<file path="src/rtl/cpu_sequencer.sv">
// Two-cycle fetch/execute sequencer for a 4-bit accumulator datapath.
// Strobes are decoded combinationally in EXEC so the datapath captures on the same edge.
module cpu_sequencer (
  input  logic       clk,
  input  logic       n_reset,
  input  logic       run,
  output logic [3:0] rom_addr,
  input  logic [7:0] rom_data,
  input  logic       alu_carry,
  output logic       select_a,
  output logic       select_b,
  output logic       load0,
  output logic       load1,
  output logic       load2,
  output logic       load3,
  output logic [3:0] im,
  output logic       busy,
  output logic       carry_flag
);

  typedef enum logic [1:0] {IDLE, FETCH, EXEC} state_t;

  localparam logic [3:0] OP_ADD_A  = 4'b0000;
  localparam logic [3:0] OP_ADD_B  = 4'b0101;
  localparam logic [3:0] OP_MOV_AI = 4'b0011;
  localparam logic [3:0] OP_MOV_BI = 4'b0111;
  localparam logic [3:0] OP_MOV_AB = 4'b0001;
  localparam logic [3:0] OP_MOV_BA = 4'b0100;
  localparam logic [3:0] OP_IN_A   = 4'b0010;
  localparam logic [3:0] OP_OUT_I  = 4'b1011;
  localparam logic [3:0] OP_OUT_B  = 4'b1001;
  localparam logic [3:0] OP_JMP    = 4'b1111;
  localparam logic [3:0] OP_JNC    = 4'b1110;

  // {select_b,select_a} encodings
  localparam logic [1:0] SEL_A    = 2'b00;
  localparam logic [1:0] SEL_B    = 2'b01;
  localparam logic [1:0] SEL_C    = 2'b10;
  localparam logic [1:0] SEL_ZERO = 2'b11;

  state_t     state_q, state_d;
  logic [3:0] pc_q, pc_d;
  logic [7:0] ir_q, ir_d;
  logic       cf_q, cf_d;

  logic [3:0] ld;
  logic [1:0] sel;
  logic [3:0] im_o;
  logic [3:0] op, imm;

  assign op  = ir_q[7:4];
  assign imm = ir_q[3:0];

  always_comb begin
    state_d = state_q;
    pc_d    = pc_q;
    ir_d    = ir_q;
    cf_d    = cf_q;
    ld      = 4'b0000;
    sel     = SEL_A;
    im_o    = 4'h0;
    case (state_q)
      IDLE:  if (run) state_d = FETCH;
      FETCH: begin
        ir_d    = rom_data;
        state_d = EXEC;
      end
      EXEC: begin
        state_d = run ? FETCH : IDLE;
        pc_d    = pc_q + 4'd1;
        // JNC reads cf_q, i.e. the flag as it stood before this edge
        case (op)
          OP_ADD_A:  begin sel = SEL_A;    im_o = imm; ld[0] = 1'b1; cf_d = alu_carry; end
          OP_ADD_B:  begin sel = SEL_B;    im_o = imm; ld[1] = 1'b1; cf_d = alu_carry; end
          OP_MOV_AI: begin sel = SEL_ZERO; im_o = imm; ld[0] = 1'b1; cf_d = 1'b0; end
          OP_MOV_BI: begin sel = SEL_ZERO; im_o = imm; ld[1] = 1'b1; cf_d = 1'b0; end
          OP_MOV_AB: begin sel = SEL_B;                ld[0] = 1'b1; cf_d = 1'b0; end
          OP_MOV_BA: begin sel = SEL_A;                ld[1] = 1'b1; cf_d = 1'b0; end
          OP_IN_A:   begin sel = SEL_C;                ld[0] = 1'b1; cf_d = 1'b0; end
          OP_OUT_I:  begin sel = SEL_ZERO; im_o = imm; ld[2] = 1'b1; cf_d = 1'b0; end
          OP_OUT_B:  begin sel = SEL_B;                ld[2] = 1'b1; cf_d = 1'b0; end
          OP_JMP:    pc_d = imm;
          OP_JNC:    if (!cf_q) pc_d = imm;
          default:   ;
        endcase
      end
      default: state_d = IDLE;
    endcase
  end

  always_ff @(posedge clk) begin
    if (!n_reset) begin
      state_q <= IDLE;
      pc_q    <= 4'h0;
      ir_q    <= 8'h00;
      cf_q    <= 1'b0;
    end else begin
      state_q <= state_d;
      pc_q    <= pc_d;
      ir_q    <= ir_d;
      cf_q    <= cf_d;
    end
  end

  assign rom_addr   = pc_q;
  assign busy       = (state_q != IDLE);
  assign carry_flag = cf_q;
  assign im         = im_o;
  assign select_a   = sel[0];
  assign select_b   = sel[1];
  assign load0      = ld[0];
  assign load1      = ld[1];
  assign load2      = ld[2];
  assign load3      = ld[3];

endmodule

</file>
<file path="config.mk">
export PLATFORM = asap7
export DESIGN_NAME = cpu_sequencer
export DESIGN_NICKNAME = d
export VERILOG_FILES = /design/src/rtl/cpu_sequencer.sv
export SDC_FILE = /design/constraint.sdc
export NUM_CORES = 1
export LEC_CHECK = 0
export ABC_AREA = 1
export BUFFER_PORTS_ARGS = -buffer_cell BUFx2_ASAP7_75t_R
export CAP_MARGIN = 20
export CORE_MARGIN = 1
export CORE_UTILIZATION = 53
export CORNER = BC
export CTS_CLUSTER_DIAMETER = 25
export DETAILED_ROUTE_END_ITERATION = 8
export PLACE_DENSITY = 0.84
export SLEW_MARGIN = 20
export SYNTH_ARGS = -nofsm -noshare
export SYNTH_HDL_FRONTEND = slang
export SYNTH_SLANG_ARGS = --single-unit
</file>
<file path="constraint.sdc">
# times in ps, capacitances in fF
create_clock -name clk -period 200 [get_ports clk]
set_input_delay 60 -clock clk [delete_from_list [all_inputs] [get_ports clk]]
set_output_delay 60 -clock clk [all_outputs]
set_load 1 [all_outputs]
</file>
==> flow_summary.yaml, run 1 <==
setup_path:
  crit_arrival_ps: 174
  end_kind: "output port"
  critPathMaxFanout: 4
  rr_worst_depth: 9
  reg2reg_from: "ir_q[6]"
  regToRegEndpoint: "rom_addr[2]"
  r2r_slack_ps: 13
  required_ps: 140
  cp-endpoint: "im[2]"
  crit_start: "ir_q[6]"
  crit_type: "reg2out"
  start_kind: "register"
placement:
  dpl_cell_area_um2: 16.9
  dp_slack_ps: 2.33
  numPlacedInstances: 179
  io_buffers: 26
  hpwl_um: 188
  gp_congestion: 0.507
timing:
  period_minus_slack_ps: 234
  relSlewSlack_pct: 83.0
  fmax_mhz: 4280
  worst_slack_ps: -33.6
  rsz0062_at_grt: "yes"
  finalClockSkew_ps: 1.77
  hold_viol_final: 0
  slew_violations: 0
  setup_viol: 9
  worst_pin_slew_ps: 54.3
  period_share_pct: 117
synth:
  syn_nets: 127
  syn_area_per_cell_um2: 0.121
  yosys_warnings: 1
  synth_cells: 115
  synth_area_um2: 14.0
  synth_seq_cells: 15
  yosysSeqAreaShare_pct: 31.3
  ys_async_sr_fraction_pct: 0
  synth_cell_type_count: 26
  ys.flop_type: "DFFHQNx1"
finish:
  final_net_count: 176
  nFillCells: 123
  fin_area_um2: 19.0
  layout-drive-gt1-share_pct: 54.6
  num_antenna_cells: 0
  area_growth_pct: 36.1
  mostFrequentLayoutCells: "BUFx3 (32), BUFx2 (21), NAND2x1 (18)"
  final_common_cell: "BUFx3"
  stdcell_count: 199
cts:
  path_clk_slew_ps: 19
  clk_latency_ps: 32
  cts-buffers-inserted: 3
  clock_sink_count: 15
  ctsHoldBuffers: 0
  htreeDepth: 1
  clk_path_buf_depth: 2
  tritoncts: "built"
  cts-root-buf: "BUFx2"
hold_path:
  hp-class: "in2reg"
route:
  vias: 1110
  via_per_inst: 5.58
  drt_wl_total_um: 258
  drtPass1Iterations: 2
  drt_iter0_drc: 14
  post_drt_wl_per_cell_um: 1.30
  drc: 0
  antenna_left: 0
power_and_ir_drop:
  power_uw: 254
  p_leak_uw: 0.0133
  power_density_nw_per_um2: 13400
  irDropWorstVdd_v: 0.00458
floorplan:
  die_w_um: 7.13
  start_util_pct: 56.6
  die_h_um: 7.13
  fp.coreArea_um2: 24.7
  fp-row-count: 18
  io_pins: 28
  die-area_um2: 50.9
global_routing:
  grt.overflow.total: 0
  grt_pass1_wl_um: 434
  grt_usage_pct: 6.61
  grt_pass1_vias: 1099
  grt_max_degree: 18
status:
  run_status: "complete, but fails checks"
  violations: "setup timing"
flow_run:
  maxCapViolations: 0
-- routing by layer --
layer,global-route usage [%],vias up,routed length [um]
M7,0,-,0
M6,0,0,0
M5,2.96,0,13
M4,2.81,20,21
M3,12.7,56,122
M2,13.9,575,100
M1,-,459,-
-- worst max-delay path: stages, from the launching register on --
cell,delay [ps]
DFFHQNx1,50
BUFx3,22
NOR2x2,9
NOR2x1,10
AO21x2,22
AND2x2,17
BUFx3,12
-- cell type report --
class | count | area, um^2 | area share, %
Tap cell | 36 | 1.05 | 5.52
Multi-Input combinational cell | 78 | 8.19 | 43.1
Timing Repair Buffer | 51 | 4.33 | 22.8
Sequential cell | 15 | 4.37 | 23.0
Clock buffer | 4 | 0.292 | 1.53
Inverter | 14 | 0.729 | 3.83
Tie cell | 1 | 0.0437 | 0.230
-- per-stage QoR --
stage | setup TNS (ps) | hold slack, ps | utilization [%]
after floorplan | 0 | 43.5 | -
after global placement | 0 | 51.3 | 68.4
after detailed placement | 0 | 51.8 | 68.4
after CTS | -163 | 35.6 | 74.4
after global routing | -248 | 34.2 | 77.1
final | -201 | 35.8 | 77.1
-- synth_stat cells, types with 2 or more instances --
cell type	instances	share of area (%)
INVx2	4	1.7
BUFx2	2	1.0
INVx1	10	3.1
NOR2x1	15	9.4
AOI21x1	4	3.3
NAND2x1	20	13
BUFx6f	4	4.2
AO21x1	3	1.9
OA211x2	8	6.7
AND3x1	4	2.5
NOR2x2	2	2.1
OAI21x1	4	3.3
AND2x2	6	3.8
OA21x2	2	1.5
DFFHQNx1	15	31
NAND3x1	2	2.3
-- worst min path at each step --
stage / startpoint / to / slack, ps / depth (start not counted)
after CTS: run / state_q[0] / 36 / 2
after global routing: run / state_q[0] / 34 / 2
final: run / state_q[0] / 36 / 2
after floorplan: state_q[0] / state_q[0] / 44 / 1
after global placement: carry_flag / carry_flag / 51 / 3
after detailed placement: carry_flag / carry_flag / 52 / 3
-- logic make-up after synthesis --
logic type | share of synthesized area [%]
AOI/OAI and AO/OA | 18.7
xor gates and xnor gates | 1.15
buffers and inverters | 10.6
DFF | 31.3
other | 0.313
and+or+nand+nor | 37.9
-- repair_timing --
item,CTS,global route
endpoints found under the setup margin,9,9
gates resized for setup,12,6
pin swaps,3,7
setup buffers,11,5
-- where the power goes --
group,internal (uW),switching [uW]
Combinational,34.8,29.8
Sequential,120,6.25
Clock,26.7,36.7
-- state kept, by name (all words and copies together) (netlist names) --
name,cells
rom_addr,4
carry_flag,1
ir_q,8
state_q,2
(Power assumes the default switching activity.)
==> run 2, diff against run 1 <==
CELL_PAD_IN_SITES_DETAIL_PLACEMENT = 1   (was not set)
CELL_PAD_IN_SITES_GLOBAL_PLACEMENT = 2   (was not set)
CORE_UTILIZATION = 32   (was 53)
PLACE_DENSITY = 0.83   (was 0.84)
SETUP_SLACK_MARGIN = 30.0   (was not set)
==> run 2 against run 1 <==
The flow still finishes with violations (setup timing). Die area is 46% higher. Via count is 4.1% lower. Clock power is 3% higher. Sequential share of layout area is 0.14 points higher. Clock skew is 0.82 ps higher. Fmax is 0.17% higher. Global-route usage is 1.6 points lower. Critical path type unchanged. Flip-flop and latch count stayed put. Critical path depth stayed put. Worst setup slack better by 0.39 ps. Highest routed layer unchanged.
==> flow_summary.yaml, run 2 (same netlist as run 1, synthesis figures left out) <==
cts:
  clk_latency_ps: 32
  clk_path_buf_depth: 2
  clock_sink_count: 15
  cts-buffers-inserted: 3
  path_clk_slew_ps: 21
  htreeDepth: 1
  tritoncts: "built"
  cts-root-buf: "BUFx2"
  ctsHoldBuffers: 0
finish:
  multi_input_area_um2: 8.14
  largest_reg_flops: 8
  layout-drive-gt1-share_pct: 56.3
  mostFrequentLayoutCells: "BUFx2 (25), BUFx3 (25), NAND2x1 (19)"
  final_net_count: 173
  fin_area_um2: 19.1
  top_register: "ir_q"
  stdcell_count: 208
  regArea_um2: 4.42
  num_antenna_cells: 0
  nFillCells: 308
  area_growth_pct: 36.6
  final_util_pct: 45.1
route:
  antenna_left: 0
  vias: 1065
  drtPass1Iterations: 2
  drt_iter0_drc: 14
  drc: 0
  post_drt_wl_per_cell_um: 1.38
  drt_wl_total_um: 286
  via_per_inst: 5.12
floorplan:
  die_w_um: 8.61
  io_pins: 28
  fp.coreArea_um2: 42.3
  die-area_um2: 74.1
  fp-row-count: 24
  die_h_um: 8.61
  start_util_pct: 33.0
timing:
  period_share_pct: 117
  slew_violations: 0
  relSlewSlack_pct: 83.5
  period_minus_slack_ps: 233
  holdWs_ps: 35.5
  setup_viol: 8
  fmax_mhz: 4290
  hold_viol_final: 0
  worst_slack_ps: -33.2
  rsz0062_at_grt: "yes"
  finalClockSkew_ps: 2.59
  worst_pin_slew_ps: 52.9
hold_path:
  hp-class: "in2reg"
  whs_path_depth: 2
  hold_path_end: "state_q[0]"
  min-delay-start: "run"
setup_path:
  crit_type: "reg2out"
  start_kind: "register"
  end_kind: "output port"
  critPathMaxFanout: 4
  reg2reg_from: "ir_q[6]"
  required_ps: 140
  r2r_slack_ps: 41
  rr_worst_depth: 7
  crit_arrival_ps: 173
  regToRegEndpoint: "rom_addr[2]"
global_routing:
  grt_pass1_vias: 1156
  m4_usage_pct: 1.37
  grt.overflow.total: 0
  grt-busiest-layer: "M3"
  grt_use_m3_pct: 10.6
  grt_use_m2_pct: 10.1
  grt_usage_pct: 5.03
  grt_max_degree: 18
  grt_pass1_wl_um: 486
placement:
  gp_congestion: 0.477
  io_buffers: 26
  dpl_cell_area_um2: 17.3
  numPlacedInstances: 190
  hpwl_um: 220
status:
  run_status: "complete, but fails checks"
  violations: "setup timing"
power_and_ir_drop:
  power_density_nw_per_um2: 13300
  p_leak_uw: 0.0129
  irDropWorstVdd_v: 0.00354
  power_uw: 254
flow_run:
  maxCapViolations: 0
run 2: critical path, stage by stage (launching register included):
cell,delay [ps]
DFFHQNx2,53
INVx3,8
NAND2x1,12
AND3x1,22
AO21x2,17
AND2x2,16
BUFx2,13
run 2: layout make-up:
class                   count  share of cell area, %
flip-flops and latches     15                   23.1
clock buffers               4                   1.53
inverters                  14                   4.13
repair buffers             48                   21.0
well taps                  48                   7.33
tie cells                   1                  0.229
multi-input cells          78                   42.6
run 2: worst max-delay path by stage:
stage | from | to | slack [ps] | cells past startpoint
finish | ir_q[6] | im[1] | -33 | 6
global route | ir_q[6] | im[2] | -39 | 6
CTS | ir_q[6] | im[1] | -33 | 6
detailed placement | ir_q[4] | im[1] | 2 | 6
global placement | ir_q[6] | im[1] | 2 | 6
floorplan | ir_q[6] | im[0] | 20 | 6
run 2: power breakdown:
group | internal (uW) | switching, uW
Combinational | 33.3 | 28.6
Clock | 26.7 | 38.5
Sequential | 120 | 7.09
Total | 180 | 74.2
run 2: per-stage QoR:
| stage | TNS, ps | worst slack, ps |
|---|---|---|
| global placement | 0 | 2.08 |
| CTS | -181 | -32.6 |
| floorplan | 0 | 20.4 |
| global route | -234 | -39.4 |
| finish | -187 | -33.2 |
| detailed placement | 0 | 2.07 |
run 2: what timing repair did:
action	CTS	global route
pin swaps	11	1
setup buffers	10	4
resized for setup	12	1
endpoints found under the setup margin	13	12
run 2: metal layers:
metal  wire (um)  vias to the layer above
M1             -                      453
M3           138                       34
M5            13                        0
M7             0                        -
M4            14                       16
M6             0                        0
M2           119                      562
